**src/rtl/fpu_pkg.sv**
```systemverilog
// Shared types for the FP operand issue path: FSM encoding, single-precision field
// positions and the operand bundle carried from the datapath to the add/sub unit.
package fpu_pkg;

  localparam int unsigned FP_N     = 32;
  localparam int unsigned SIGN_BIT = 31;
  localparam int unsigned EXP_MSB  = 30;
  localparam int unsigned EXP_LSB  = 23;
  localparam int unsigned FRAC_MSB = 22;

  typedef enum logic [1:0] {
    IDLE   = 2'd0,
    LAUNCH = 2'd1,
    WAIT   = 2'd2
  } state_t;

  typedef struct packed {
    logic [FP_N-1:0] a;
    logic [FP_N-1:0] b;
    logic            mode;
  } operand_t;

endpackage

```
**src/rtl/fpu_operand_fifo.sv**
```systemverilog
// DEPTH-entry register FIFO for operand bundles; flush clears pointers and count and
// wins over a simultaneous push or pop.
module fpu_operand_fifo #(
  parameter int unsigned W     = 65,
  parameter int unsigned DEPTH = 4
) (
  input  logic                         clk,
  input  logic                         rst_n,
  input  logic                         push,
  input  logic                         pop,
  input  logic                         flush,
  input  logic [W-1:0]                 wr_data,
  output logic [W-1:0]                 rd_data,
  output logic [$clog2(DEPTH+1)-1:0]   count,
  output logic                         full,
  output logic                         empty
);

  localparam int unsigned PW = (DEPTH > 1) ? $clog2(DEPTH) : 1;
  localparam int unsigned CW = $clog2(DEPTH + 1);

  logic [W-1:0]  mem [DEPTH];
  logic [PW-1:0] wr_ptr;
  logic [PW-1:0] rd_ptr;
  logic          push_ok;
  logic          pop_ok;

  assign full    = (count == CW'(DEPTH));
  assign empty   = (count == '0);
  assign push_ok = push && !full && !flush;
  assign pop_ok  = pop && !empty && !flush;
  assign rd_data = mem[rd_ptr];

  // Pointers wrap naturally because DEPTH is a power of two.
  always_ff @(posedge clk or negedge rst_n) begin
    if (!rst_n) begin
      wr_ptr <= '0;
      rd_ptr <= '0;
      count  <= '0;
    end else if (flush) begin
      wr_ptr <= '0;
      rd_ptr <= '0;
      count  <= '0;
    end else begin
      if (push_ok) wr_ptr <= wr_ptr + PW'(1);
      if (pop_ok)  rd_ptr <= rd_ptr + PW'(1);
      case ({push_ok, pop_ok})
        2'b10:   count <= count + CW'(1);
        2'b01:   count <= count - CW'(1);
        default: count <= count;
      endcase
    end
  end

  always_ff @(posedge clk) begin
    if (push_ok) mem[wr_ptr] <= wr_data;
  end

endmodule

```
**src/rtl/fp_operand_issue.sv**
```systemverilog
// Operand queue and issue sequencer in front of the FP add/sub unit: one start pulse per
// queued pair, next issue only after op_done. Optional watchdog: FPU_ISSUE_WATCHDOG_EN.
module fp_operand_issue
  import fpu_pkg::*;
#(
  parameter int unsigned N     = 32,
  parameter int unsigned DEPTH = 4,
  parameter int unsigned TMO   = 64
) (
  input  logic                        Clock,
  input  logic                        reset,
  input  logic                        in_valid,
  output logic                        in_ready,
  input  logic [N-1:0]                in_a,
  input  logic [N-1:0]                in_b,
  input  logic                        in_mode,
  input  logic                        flush,
  input  logic                        op_done,
  output logic                        start,
  output logic [N-1:0]                A,
  output logic [N-1:0]                B,
  output logic                        mode,
  output logic                        busy,
  output logic [$clog2(DEPTH+1)-1:0]  count,
  output logic                        wd_err
);

  localparam int unsigned BW = 2 * N + 1;

  if ((DEPTH < 2) || ((DEPTH & (DEPTH - 1)) != 0) || (TMO < 2)) begin : g_bad_params
    $error("fp_operand_issue: DEPTH must be a power of two >= 2 and TMO >= 2");
  end

  state_t        state;
  state_t        state_nx;
  logic          pop;
  logic          start_nx;
  logic          busy_nx;
  logic          wd_hit_c;
  logic          full;
  logic          empty;
  logic [BW-1:0] head;

  fpu_operand_fifo #(
    .W     (BW),
    .DEPTH (DEPTH)
  ) u_fifo (
    .clk     (Clock),
    .rst_n   (reset),
    .push    (in_valid),
    .pop     (pop),
    .flush   (flush),
    .wr_data ({in_a, in_b, in_mode}),
    .rd_data (head),
    .count   (count),
    .full    (full),
    .empty   (empty)
  );

  assign in_ready = !full;

  // Next-state and registered-output next values.
  always_comb begin
    state_nx = state;
    pop      = 1'b0;
    case (state)
      IDLE: begin
        if (!empty && !flush) begin
          pop      = 1'b1;
          state_nx = LAUNCH;
        end
      end
      LAUNCH: state_nx = WAIT;
      WAIT: begin
        if (op_done || wd_hit_c) state_nx = IDLE;
      end
      default: state_nx = IDLE;
    endcase
    start_nx = (state_nx == LAUNCH);
    busy_nx  = (state_nx != IDLE);
  end

  always_ff @(posedge Clock or negedge reset) begin
    if (!reset) begin
      state <= IDLE;
      start <= 1'b0;
      busy  <= 1'b0;
      A     <= '0;
      B     <= '0;
      mode  <= 1'b0;
    end else begin
      state <= state_nx;
      start <= start_nx;
      busy  <= busy_nx;
      if (pop) {A, B, mode} <= head;
    end
  end

`ifdef FPU_ISSUE_WATCHDOG_EN
  localparam int unsigned WD_W = $clog2(TMO);

  logic [WD_W-1:0] wd_cnt;

  // wd_cnt holds cycles elapsed since the start pulse; hitting TMO-1 in WAIT aborts the op.
  assign wd_hit_c = (state == WAIT) && !op_done && (wd_cnt == WD_W'(TMO - 1));

  always_ff @(posedge Clock or negedge reset) begin
    if (!reset) begin
      wd_cnt <= '0;
      wd_err <= 1'b0;
    end else begin
      if (state == LAUNCH)                wd_cnt <= WD_W'(1);
      else if (state == WAIT && !wd_hit_c) wd_cnt <= wd_cnt + WD_W'(1);
      if (wd_hit_c) wd_err <= 1'b1;
    end
  end
`else
  assign wd_hit_c = 1'b0;
  assign wd_err   = 1'b0;
`endif

endmodule

```
**config.mk**
```make
export PLATFORM = asap7
export DESIGN_NAME = fp_operand_issue
export DESIGN_NICKNAME = d
export VERILOG_FILES = /design/src/rtl/fpu_pkg.sv /design/src/rtl/fpu_operand_fifo.sv /design/src/rtl/fp_operand_issue.sv
export SDC_FILE = /design/constraint.sdc
export NUM_CORES = 1
export LEC_CHECK = 0
export BUFFER_PORTS_ARGS = -buffer_cell BUFx4_ASAP7_75t_R
export CELL_PAD_IN_SITES_DETAIL_PLACEMENT = 0
export CELL_PAD_IN_SITES_GLOBAL_PLACEMENT = 1
export CORE_ASPECT_RATIO = 2
export CORE_MARGIN = 0.75
export CORE_UTILIZATION = 43
export CORNER = TC
export DETAILED_ROUTE_END_ITERATION = 8
export PLACE_DENSITY = 0.82
export SETUP_SLACK_MARGIN = 20.0
export SLEW_MARGIN = 20
export SYNTH_ARGS = -nofsm -noshare
export SYNTH_HDL_FRONTEND = slang
export SYNTH_SLANG_ARGS = --single-unit
```
**constraint.sdc**
```tcl
# times in ps, capacitances in fF
create_clock -name Clock -period 260 [get_ports Clock]
set_clock_uncertainty 20 [all_clocks]
set_input_delay 13 -clock Clock [delete_from_list [all_inputs] [get_ports Clock]]
set_output_delay 13 -clock Clock [all_outputs]
set_load 1 [all_outputs]
```
==> results.md, run 1 <==
- Outcome: finished with violations
- Failing checks: setup timing
- Area share of the largest cell type after synthesis: about a third
- Non-filler instance count after layout: roughly 2500
- Startpoint of the tightest hold check path: in_b[12]
- Routed length per instance: about 2.2 µm
- Core utilization of the finished layout: between 50% and 60%
- Effective utilization at floorplan: between 40% and 50%
- Register-to-Register Path Depth: 8
- Proportion of synthesized flip-flops having asynchronous set or reset: between 20% and 30%
- Setup Total Neg Slack: -15044 ps
- Number of buffers added by the clock tree synthesis step: 17
- End of the worst hold path: u_fifo.mem[2][13]
- Average cell area after synthesis: between 0.1 and 0.15 µm²
- Residual overflow from global routing: 0
- Total of max-cap violations: 0
- Post-synthesis register bit count: between 300 and 400
- Total number of vias: about 17000
- Number of H-tree levels: 1
- Via density: 6.77
- Crit. End Element: register
- Max stage delay on crit path: 67 ps
- Crit Reg-Reg Startpoint: u_fifo.count[1]
- Number of stages on the worst hold path: 6
- Core Area: around 500 µm²
- Max Clock Freq: 3.13 GHz
- RR Endpoint: u_fifo.mem[2][40]
- Largest area contributor in the netlist: DFFHQNx1
- Fillcell total: about 2500
- Worst path buffer plus inverter count: 3
- Clock-pin slew reported for the worst setup and hold paths after clock tree synthesis: approximately 23 ps
- Number of design rule violations left after detail routing: 0
- Static Leakage: 288 nW
- Count of placed standard cells including taps: 2035
- Hold WS: roughly 2.9 ps
- Cell with the largest stage delay on the worst path: DFFASRHQNx1
- Final-stage net count: between 2000 and 2500
- Clock sinks: ~340
- Maximum root-to-sink buffer count: 3
- Gp weighted congestion: between 0.5 and 0.6
- Power Dens Cells: 24100 nW/µm²
- Area added between synthesis and finish: 37.9%
- Largest net degree at the start of global routing: between 40 and 50
- Leading post-synthesis cells by cell area: DFFHQNx1 (35%), DFFASRHQNx1 (13%), AO21x1 (11%)
- Y dimension of the die: approximately 33 µm
- Final count of pins violating max slew: 0
- CTS tree: built
- Startpoint types: register
- Worst vdd ir: 10500 µV
- Minimum setup slack in the final design: -59.6 ps
- Primary flip-flop cell chosen by synthesis mapping: DFFHQNx1
- Series of cell instances along the critical path: AND2x4 > AOI211x1 > BUFx6f > BUFx6f > AND3x4 > BUFx24 > NOR2x2 > AO21x1
- Sum of routed wire length over all layers: 5.48 mm
- Endpoints failing hold: 0
- Transition time at the pin with the least slew margin: 193 ps
- Post-synthesis cell area: 217 µm²
- Final setup violation count: roughly 340
- Data required time at the worst endpoint: around 320 ps
- Hold/Removal Path Class: input port to register
- Worst slew margin relative to its limit: approximately two fifths
- Area taken by multi-input logic gates: 100 µm²
- Cell with the most instances after synthesis: AO21x1
- Number of warnings issued by yosys: 1
- Number of library cell types mapped by synthesis: 30
- Ant diodes: 0
- Full die area: slightly below 600 µm²
- Die width: around 17 µm
- Number of instances in the synthesized netlist: 1622
- Data arrival time at the worst-slack endpoint: 380 ps
- Proportion of synthesized chip area in sequential cells: about 48%
- Largest fanout of any net on the critical path: 8
- Num ports: 142
- Clock latency reported for the late side of the worst-skew pair: between 80 and 90 ps
- Post-DRT Antenna Nets: 0
- Register-to-register setup slack: -60 ps
- Min cycle time layout: ~320 ps
- Final cycle utilization of the critical path: 123%
- Fraction of layout cells with a size suffix above 1: 47.9%
- Most frequent cells after synthesis: AO21x1 (262), DFFHQNx1 (260), INVx1 (206)
- Unrepaired setup endpoints after global routing: yes
- Placement row count: between 100 and 150
- First-pass GRT wire length: 7.90 mm
- Sequential standard cell area: approximately 100 µm²
- Vias in the first global route: 15438
- Classification of the worst setup path: register to register
- Iteration count of the initial detailed-routing pass: 4
- Cell family with the largest share of critical-path delay: buffers and inverters
- Crit path top cell by count: BUFx6f
- Total global-route track usage: a little over a tenth
- Input/output buffers: 140
- Clock tree root buffer cell: BUFx8
- Starting DRC count in detailed routing: 338
- HPWL reported at the end of detailed placement: between 3 and 4 mm
==> power breakdown <==
group / switching (mW) / internal (mW) / leakage [nW]
combinational: 1.25 / 1.92 / 206
clock: 0.516 / 0.507 / 9.93
sequential: 0.465 / 2.53 / 72.9
==> flip-flops by register name (all words and copies together), names as in the netlist <==
| register | count |
|---|---|
| B | 32 |
| mode | 1 |
| A | 32 |
| u_fifo.wr_ptr | 2 |
| busy | 1 |
| start | 1 |
| u_fifo.mem | 260 |
| state | 1 |
| u_fifo.rd_ptr | 2 |
| u_fifo.count | 3 |
==> layout make-up <==
cell class / count / area share, %
clock buffers: 24 / 2.08
clock inverters: 5 / 0.122
inverters: 208 / 3.10
multi-input cells: 951 / 33.6
flip-flops and latches: 335 / 34.9
well taps: 234 / 2.28
tie cells: 76 / 1.11
repair buffers: 617 / 22.8
repair inverters: 1 / 0.0293
==> worst reg2reg max path: stages (launching register included) <==
cell         delay (ps)
DFFASRHQNx1          67
AND2x4               28
AOI211x1             21
BUFx6f               27
BUFx6f               21
AND3x4               46
BUFx24               43
NOR2x2               17
AO21x1               25
==> per-layer routing <==
metal | track usage, % | vias up | wire length (µm)
M1 | - | 6440 | -
M2 | 21.5 | 9320 | 1870
M3 | 25.3 | 726 | 3150
M4 | 1.24 | 118 | 339
M5 | 2.05 | 0 | 122
M6 | 0 | 0 | 0
M7 | 0 | - | 0
==> through the flow <==
stage          cell area, µm²  power [mW]  setup WS [ps]
2_1_floorplan             230        5.16          -34.4
3_3_place_gp              247        5.75          -44.8
3_5_place_dp              247        5.79          -51.7
4_1_cts                   283        6.96          -38.4
5_1_grt                   299        7.41          -65.8
6_report                  299        7.19          -59.6
==> cells in the final DEF, fill, tap and decap left out, types with 2 or more instances in the layout <==
cell type    count
BUFx6f          53
AND4x1          66
BUFx12f         41
BUFx10           4
INVx5            2
NOR2x2          97
DFFHQNx1       260
AND3x4           5
NOR2x1          34
INVx1          203
TIEHIx1         75
INVx2            2
NAND3x2          3
XNOR2x2          4
AOI211x1         2
AND2x4           2
AO21x1         262
BUFx3           66
BUFx24           6
BUFx8            5
AND2x2          69
OA211x2        130
DFFASRHQNx1     75
OR3x1            3
BUFx16f         28
AOI21x1         67
BUFx2          283
INVx3            6
NAND2x2         34
BUFx4f          14
NAND2x1        101
OAI21x1          2
OR4x1            2
BUFx4          141
OA21x2          66
==> how the worst max path moves through the flow <==
stage,from,endpoint,cells past startpoint
final,u_fifo.count[1],u_fifo.mem[2][40],8
after global placement,u_fifo.count[2],u_fifo.mem[2][27],7
after detailed placement,u_fifo.count[2],u_fifo.mem[2][22],7
after global routing,u_fifo.count[1],u_fifo.mem[0][11],9
after floorplan,start,A[10],8
after CTS,u_fifo.count[2],A[1],8
==> cells by family after synthesis <==
kind of cell,count (synthesis),synth area share [%]
AO/OA/AOI/OAI,529,24.6
flip-flops,335,48.1
other,2,0.0404
AND/OR/NAND/NOR,414,17.4
XOR/XNOR,4,0.296
buffers and inverters,338,9.55
==> what timing repair did <==
| item | 4_1_cts | 5_1_grt |
|---|---|---|
| hold endpoints to repair | 348 | 1 |
| pin swaps | 16 | 58 |
| setup buffers | 21 | 31 |
| hold buffers | 280 | 1 |
| endpoints found under the setup margin | 336 | 345 |
| cloned | 22 | 32 |
| gates resized for setup | 82 | 147 |
No activity file was read; power rests on OpenSTA's default activity.
==> run 2: changes to the inputs <==
--- a/config.mk
+++ b/config.mk
@@ -13,9 +13,11 @@
 export CORE_UTILIZATION = 43
 export CORNER = TC
 export DETAILED_ROUTE_END_ITERATION = 8
-export PLACE_DENSITY = 0.82
+export PLACE_DENSITY = 0.83
 export SETUP_SLACK_MARGIN = 20.0
 export SLEW_MARGIN = 20
 export SYNTH_ARGS = -nofsm -noshare
 export SYNTH_HDL_FRONTEND = slang
+export SYNTH_HIERARCHICAL = 1
+export SYNTH_MINIMUM_KEEP_SIZE = 0
 export SYNTH_SLANG_ARGS = --single-unit
==> results.md, run 2 <==
- Outcome: finished with violations
- Failing checks: setup timing
- Core Area: 544 µm² (+8.9%)
- Most used cells in the layout excluding fill and tap cells: INVx1 (333), AO21x2 (269), DFFHQNx1 (260)
- Residual overflow from global routing: 0 (unchanged)
- Data arrival time at the worst-slack endpoint: 347 ps (-33 ps)
- Number of warnings issued by yosys: 33 (+32)
- Setup Total Neg Slack: -9229 ps (+5815 ps)
- Primary flip-flop cell chosen by synthesis mapping: DFFHQNx1
- Busiest grt layer: M3
- Cell with the most instances after synthesis: INVx1
- Num ports: 142 (unchanged)
- Non-filler instance count after layout: 2548 (+4.0%)
- First-pass GRT wire length: 8.76 mm (+11%)
- Final setup violation count: 336 (-0.59%)
- Proportion of synthesized flip-flops having asynchronous set or reset: 22.4% (unchanged)
- Depth of the critical timing path with buffers and inverters included: 8 (unchanged)
- Core utilization of the finished layout: 53.4% (-6.3 points)
- HPWL reported at the end of detailed placement: 3.38 mm (+5.7%)
- Average cell area after synthesis: 0.127 µm² (-5.2%)
- Final count of pins violating max slew: 0 (unchanged)
- Die width: 18.1 µm (+4.0%)
- Minimum setup slack in the final design: -42.4 ps (+17.2 ps)
- Maximum root-to-sink buffer count: 3 (unchanged)
- Startpoint of the tightest hold check path: in_b[22]
- Number of library cell types mapped by synthesis: 33 (+10%)
- Y dimension of the die: 34.6 µm (+4.1%)
- Worst slew margin relative to its limit: 47.3% (+7.6 points)
- GRT M4 Usage: 1.47% (+0.23 points)
- Area added between synthesis and finish: 23.3%
- Register-to-Register Path Depth: 8 (unchanged)
- First element of the critical path: u_fifo/rd_ptr[0]
- Number of instances in the synthesized netlist: 1862 (+15%)
- Hold WS: 4.54 ps (+1.69 ps)
- Transition time at the pin with the least slew margin: 169 ps (-24.4 ps)
- Register containing the most flip-flops in the final layout: u_fifo/mem
- Most common library cell in the layout ignoring fill and taps: INVx1
- Vias in the first global route: 16919 (+9.6%)
- Clock-pin slew reported for the worst setup and hold paths after clock tree synthesis: 20 ps (-3 ps)
- Overall power: 5.00 mW (-31%)
- Leading post-synthesis cells by cell area: DFFHQNx1 (32%), DFFASRHQNx1 (12%), AO21x2 (12%)
- Total number of vias: 17906 (+7.8%)
- Number of H-tree levels: 1 (unchanged)
- Crit. End Element: register
- Clock sinks: 335 (unchanged)
- Largest fanout of any net on the critical path: 8 (unchanged)
- CTS tree: built
- Clock latency reported for the late side of the worst-skew pair: 86 ps (about the same)
- Ant diodes: 0 (unchanged)
- Post-synthesis register bit count: 335 (unchanged)
- Via density: 7.03 (+3.7%)
- Worst vdd ir: 10900 µV (+3.9%)
- GR Util M3: 25.6% (+0.37 points)
- Data required time at the worst endpoint: 304 ps (-16 ps)
- Area share of the largest cell type after synthesis: 32.1% (-2.9 points)
- Max stage delay on crit path: 71 ps (+4 ps)
- Endpoints failing hold: 0 (unchanged)
- Final-stage net count: 2364 (+3.8%)
- Gp weighted congestion: 0.548 (+0.38%)
- Total of max-cap violations: 0 (unchanged)
- Full die area: 625 µm² (+8.3%)
- Routed length per instance: 2.29 µm (+2.4%)
- Most frequent cells after synthesis: INVx1 (335), AO21x2 (269), DFFHQNx1 (260)
- Crit path top cell by count: BUFx12f
- Number of design rule violations left after detail routing: 0 (unchanged)
- Cell area after layout: 291 µm² (-2.7%)
- Crit Reg-Reg Startpoint: u_fifo/rd_ptr[0]
- Clock tree root buffer cell: BUFx8
- Cell area reported after detailed placement: 254 µm² (+2.9%)
- Count of placed standard cells including taps: 2238 (+10%)
- Sum of routed wire length over all layers: 5.84 mm (+6.5%)
- Cell with the largest stage delay on the worst path: DFFASRHQNx1
- Iteration count of the initial detailed-routing pass: 4 (unchanged)
- Total global-route track usage: 10.9% (+0.38 points)
- Classification of the worst setup path: register to register
- Global Route M2 Usage: 23.2% (+1.7 points)
- Hold/Removal Path Class: input port to register
- Unrepaired setup endpoints after global routing: yes
- Series of cell instances along the critical path: BUFx3 > BUFx12f > BUFx12f > NAND2x2 > OA211x2 > AO21x1 > AND3x1 > AO21x2
- Input/output buffers: 140 (unchanged)
- Registers with the most flip-flops: u_fifo/mem x260, A x32, B x32
- Number of buffers added by the clock tree synthesis step: 17 (unchanged)
- Static Leakage: 291 nW (+0.79%)
- Placement row count: 122 (+4.3%)
- Starting DRC count in detailed routing: 369 (+9.2%)
- Proportion of synthesized chip area in sequential cells: 44.2% (-3.9 points)
- Largest register FFs: 260 (unchanged)
- Fraction of layout cells with a size suffix above 1: 39.8% (-8.1 points)
- Largest net degree at the start of global routing: 87 (+78%)
- Largest area contributor in the netlist: DFFHQNx1
- Number of stages on the worst hold path: 6 (unchanged)
- Final cycle utilization of the critical path: 116% (-6.6 points)
- Power Dens Cells: 17200 nW/µm² (-29%)
- Post-synthesis cell area: 236 µm² (+8.9%)
- Post-DRT Antenna Nets: 0 (unchanged)
- Worst path buffer plus inverter count: 3 (unchanged)
- Min cycle time layout: 302 ps (-17.2 ps)
- Effective utilization at floorplan: 43.3% (about the same)
- Cell family with the largest share of critical-path delay: buffers and inverters
- Max Clock Freq: 3.31 GHz (+5.7%)
- Startpoint types: register
- Worst slack, placed: -34.9 ps (+16.7 ps)
-- run 2: changes by cell type in the layout (fill, tap and decap cells not counted), moves of 66 or more --
cell,before,now
AND2x2,69,2
NOR2x2,97,2
AOI21x1,67,1
AO21x1,262,190
AND3x1,1,196
INVx1,203,333
AO21x2,0,269
-- run 2: cell type report --
| class | instances | area [µm²] |
|---|---|---|
| clock inverters | 1 | 0.0729 |
| inverters | 337 | 14.9 |
| clock buffers | 28 | 6.40 |
| tie cells | 76 | 3.32 |
| well taps | 244 | 7.12 |
| flip-flops and latches | 335 | 104 |
| multi-input cells | 1017 | 98.9 |
| repair buffers | 510 | 55.9 |
| fillers | 2833 | 253 |
-- run 2: per-layer routing --
metal	wire length, µm	vias to the layer above
M1	-	6941
M2	2080	9894
M3	3240	983
M4	420	88
M5	101	0
M6	0	0
M7	0	-
-- run 2: worst min-delay path, stage by stage --
cell,delay [ps]
BUFx2,15
BUFx2,17
BUFx4,24
BUFx2,22
AND3x1,18
AO21x1,17
-- run 2: timing repair --
item | in CTS | in global routing
endpoints found under the hold margin | 345 | 1
gates cloned | 20 | 15
setup buffers | 19 | 7
hold buffers | 219 | 1
resized for setup | 85 | 52
setup endpoints to repair | 337 | 338
pin swaps | 57 | 42
-- run 2: final timing paths --
kind                                endpoint  slack [ps]
setup / recovery                       B[29]         -42
hold / removal             u_fifo/mem[3][23]           5
setup reg to reg                       B[29]         -42
hold reg to reg            u_fifo/mem[3][12]          43
max in group asynchronous              B[15]          88
min in group asynchronous               A[9]          13
-- run 2: where the power goes --
part	internal, mW	switching, mW	total (mW)
Combinational	0.939	0.675	1.61
Sequential	2.16	0.199	2.36
Clock	0.506	0.512	1.02
-- run 2: cell families (layout without fill, tap and decap cells) --
| logic type | count (synthesis) | count (layout) | share of synthesized area, % |
|---|---|---|---|
| buffers and inverters | 507 | 876 | 14.2 |
| AO/OA/AOI/OAI | 536 | 536 | 22.5 |
| other | 3 | 76 | 0.0556 |
| flip-flops | 335 | 335 | 44.2 |
| AND/OR/NAND/NOR | 479 | 479 | 18.9 |
| XOR/XNOR | 2 | 2 | 0.136 |
==> run 3: changes to the inputs <==
==> constraint.sdc (replaced) <==
# times in ps, capacitances in fF
create_clock -name Clock -period 245 [get_ports Clock]
set_clock_uncertainty 20 [all_clocks]
set_input_delay 12.25 -clock Clock [delete_from_list [all_inputs] [get_ports Clock]]
set_output_delay 12.25 -clock Clock [all_outputs]
set_load 1 [all_outputs]
==> results.md, run 3 (synthesis results as in run 2) <==
- Outcome: finished with violations
- Failing checks: setup timing
- Worst vdd ir: 11800 µV (+7.6%)
- Cell area reported after detailed placement: 254 µm² (about the same)
- Num ports: 142 (unchanged)
- Endpoints failing hold: 0 (unchanged)
- Data arrival time at the worst-slack endpoint: 359 ps (+13 ps)
- Power Dens Cells: 18400 nW/µm² (+7.1%)
- Y dimension of the die: 34.6 µm (unchanged)
- Minimum setup slack in the final design: -61.3 ps (-18.9 ps)
- Via density: 6.95 (-1.1%)
- Static Leakage: 275 nW (-5.5%)
- Die width: 18.1 µm (unchanged)
- Input/output buffers: 140 (unchanged)
- Number of design rule violations left after detail routing: 0 (unchanged)
- Core Area: 544 µm² (unchanged)
- Min cycle time layout: 306 ps (+3.87 ps)
- Startpoint types: register
- Max Clock Freq: 3.26 GHz (-1.3%)
- HPWL reported at the end of detailed placement: 3.45 mm (+2.1%)
- Classification of the worst setup path: register to register
- Final setup violation count: 336 (unchanged)
- Full die area: 625 µm² (unchanged)
- Routed length per instance: 2.25 µm (-1.9%)
- Final count of pins violating max slew: 0 (unchanged)
- Most common library cell in the layout ignoring fill and taps: INVx1
- Clock-pin slew reported for the worst setup and hold paths after clock tree synthesis: 20 ps (about the same)
- Fillcell total: 2778 (-1.9%)
- Largest net degree at the start of global routing: 69 (-21%)
- Gp weighted congestion: 0.547 (-0.24%)
- Clock sinks: 335 (unchanged)
- Ant diodes: 0 (unchanged)
- Maximum root-to-sink buffer count: 3 (unchanged)
- Total number of vias: 17602 (-1.7%)
- CTS tree: built
- Fraction of layout cells with a size suffix above 1: 39.2% (-0.55 points)
- Vias in the first global route: 16725 (-1.1%)
- Hold WS: 2.98 ps (-1.56 ps)
- Number of buffers added by the clock tree synthesis step: 17 (unchanged)
- Area added between synthesis and finish: 20.9%
- Cell area after layout: 285 µm² (-1.9%)
- Final-stage net count: 2349 (-0.63%)
- Largest fanout of any net on the critical path: 40 (+32)
- Most used cells in the layout excluding fill and tap cells: INVx1 (330), AO21x2 (269), DFFHQNx1 (260)
- Crit. End Element: register
- Registers with the most flip-flops: u_fifo/mem x260, A x32, B x32
- Unrepaired setup endpoints after global routing: yes
- Sum of routed wire length over all layers: 5.69 mm (-2.5%)
- Overall power: 5.25 mW (+5.0%)
- Final cycle utilization of the critical path: 125% (+8.7 points)
- Register containing the most flip-flops in the final layout: u_fifo/mem
- Post-DRT Antenna Nets: 0 (unchanged)
- Transition time at the pin with the least slew margin: 159 ps (-9.41 ps)
- Hold/Removal Path Class: input port to register
- Total global-route track usage: 10.6% (-0.23 points)
- Number of H-tree levels: 1 (unchanged)
- Starting DRC count in detailed routing: 356 (-3.5%)
- Placement row count: 122 (unchanged)
- Total of max-cap violations: 0 (unchanged)
- Clock latency reported for the late side of the worst-skew pair: 86 ps (about the same)
- Clock tree root buffer cell: BUFx8
- Largest register FFs: 260 (unchanged)
- First-pass GRT wire length: 8.57 mm (-2.1%)
- Effective utilization at floorplan: 43.3% (unchanged)
- Worst slew margin relative to its limit: 50.3% (+2.9 points)
- Iteration count of the initial detailed-routing pass: 4 (unchanged)
- Data required time at the worst endpoint: 298 ps (-6 ps)
- Residual overflow from global routing: 0 (unchanged)
run 3: changes by cell type in the layout (fill, tap and decap cells not counted), sizes merged:
| cell | delta |
|---|---|
| INV | +2 |
| BUF | -18 |
run 3: layout make-up:
cell class                      count  area (µm²)  area share (%)
Inverter                          337        15.0            5.24
Timing Repair Buffer              495        50.7            17.8
Tap cell                          244        7.12            2.49
Tie cell                           76        3.32            1.17
Sequential cell                   335         104            36.5
Clock buffer                       25        6.01            2.11
Clock inverter                      3       0.277          0.0971
Multi-Input combinational cell   1017        98.7            34.6
run 3: final timing paths:
| path | startpoint | cells after the start | end | slack (ps) |
|---|---|---|---|---|
| setup reg to reg | u_fifo/count[1] | 6 | u_fifo/mem[0][9] | -61 |
| hold reg to reg | u_fifo/mem[3][4] | 2 | u_fifo/mem[3][4] | 44 |
| setup / recovery | u_fifo/count[1] | 6 | u_fifo/mem[0][9] | -61 |
| hold / removal | in_b[6] | 6 | u_fifo/mem[3][7] | 3 |
| max in group asynchronous | reset | 7 | A[24] | 90 |
| min in group asynchronous | reset | 6 | A[5] | 13 |
run 3: what timing repair did:
action / 4_1_cts / 5_1_grt
pin swaps: 48 / 48
setup endpoints to repair: 344 / 388
resized for setup: 45 / 43
setup buffers: 9 / 7
hold endpoints to repair: 345 / 1
hold buffers: 227 / 1
gates cloned: 7 / 11
run 3: power breakdown:
group | leakage, nW | total, mW | switching, mW | internal [mW]
logic | 194 | 1.68 | 0.711 | 0.967
clock network | 9.47 | 1.06 | 0.551 | 0.514
registers | 71.0 | 2.50 | 0.208 | 2.30
total | 275 | 5.25 | 1.47 | 3.78
run 3: critical path: stages (launching register included):
cell         delay [ps]
DFFASRHQNx1          77
NAND2x2              26
OA211x2              39
BUFx6f               25
BUFx12f              21
AND4x1               41
AO21x2               18
run 3: per-stage QoR:
| step | TNS, ps | util, % | instances | worst slack (ps) |
|---|---|---|---|---|
| finish | -13535 | 52.4 | 2532 | -61.3 |
| global route | -15590 | 52.4 | 2532 | -66.5 |
| CTS | -10995 | 51.6 | 2513 | -41.2 |
| detailed placement | -11412 | 46.7 | 2242 | -43.9 |
| global placement | -10745 | 46.7 | 2242 | -41.3 |
| floorplan | -10900 | - | 1935 | -79.6 |
run 3: routing by layer:
| layer | part of all wire [%] | GRT usage (%) | vias to the layer above | wire length (µm) |
|---|---|---|---|---|
| M2 | 35 | 22.3 | 9665 | 1990 |
| M5 | 1.9 | 1.88 | 0 | 107 |
| M7 | 0 | 0 | - | 0 |
| M3 | 56 | 25.3 | 921 | 3160 |
| M4 | 7.5 | 1.47 | 106 | 429 |
| M1 | - | - | 6910 | - |
| M6 | 0 | 0 | 0 | 0 |
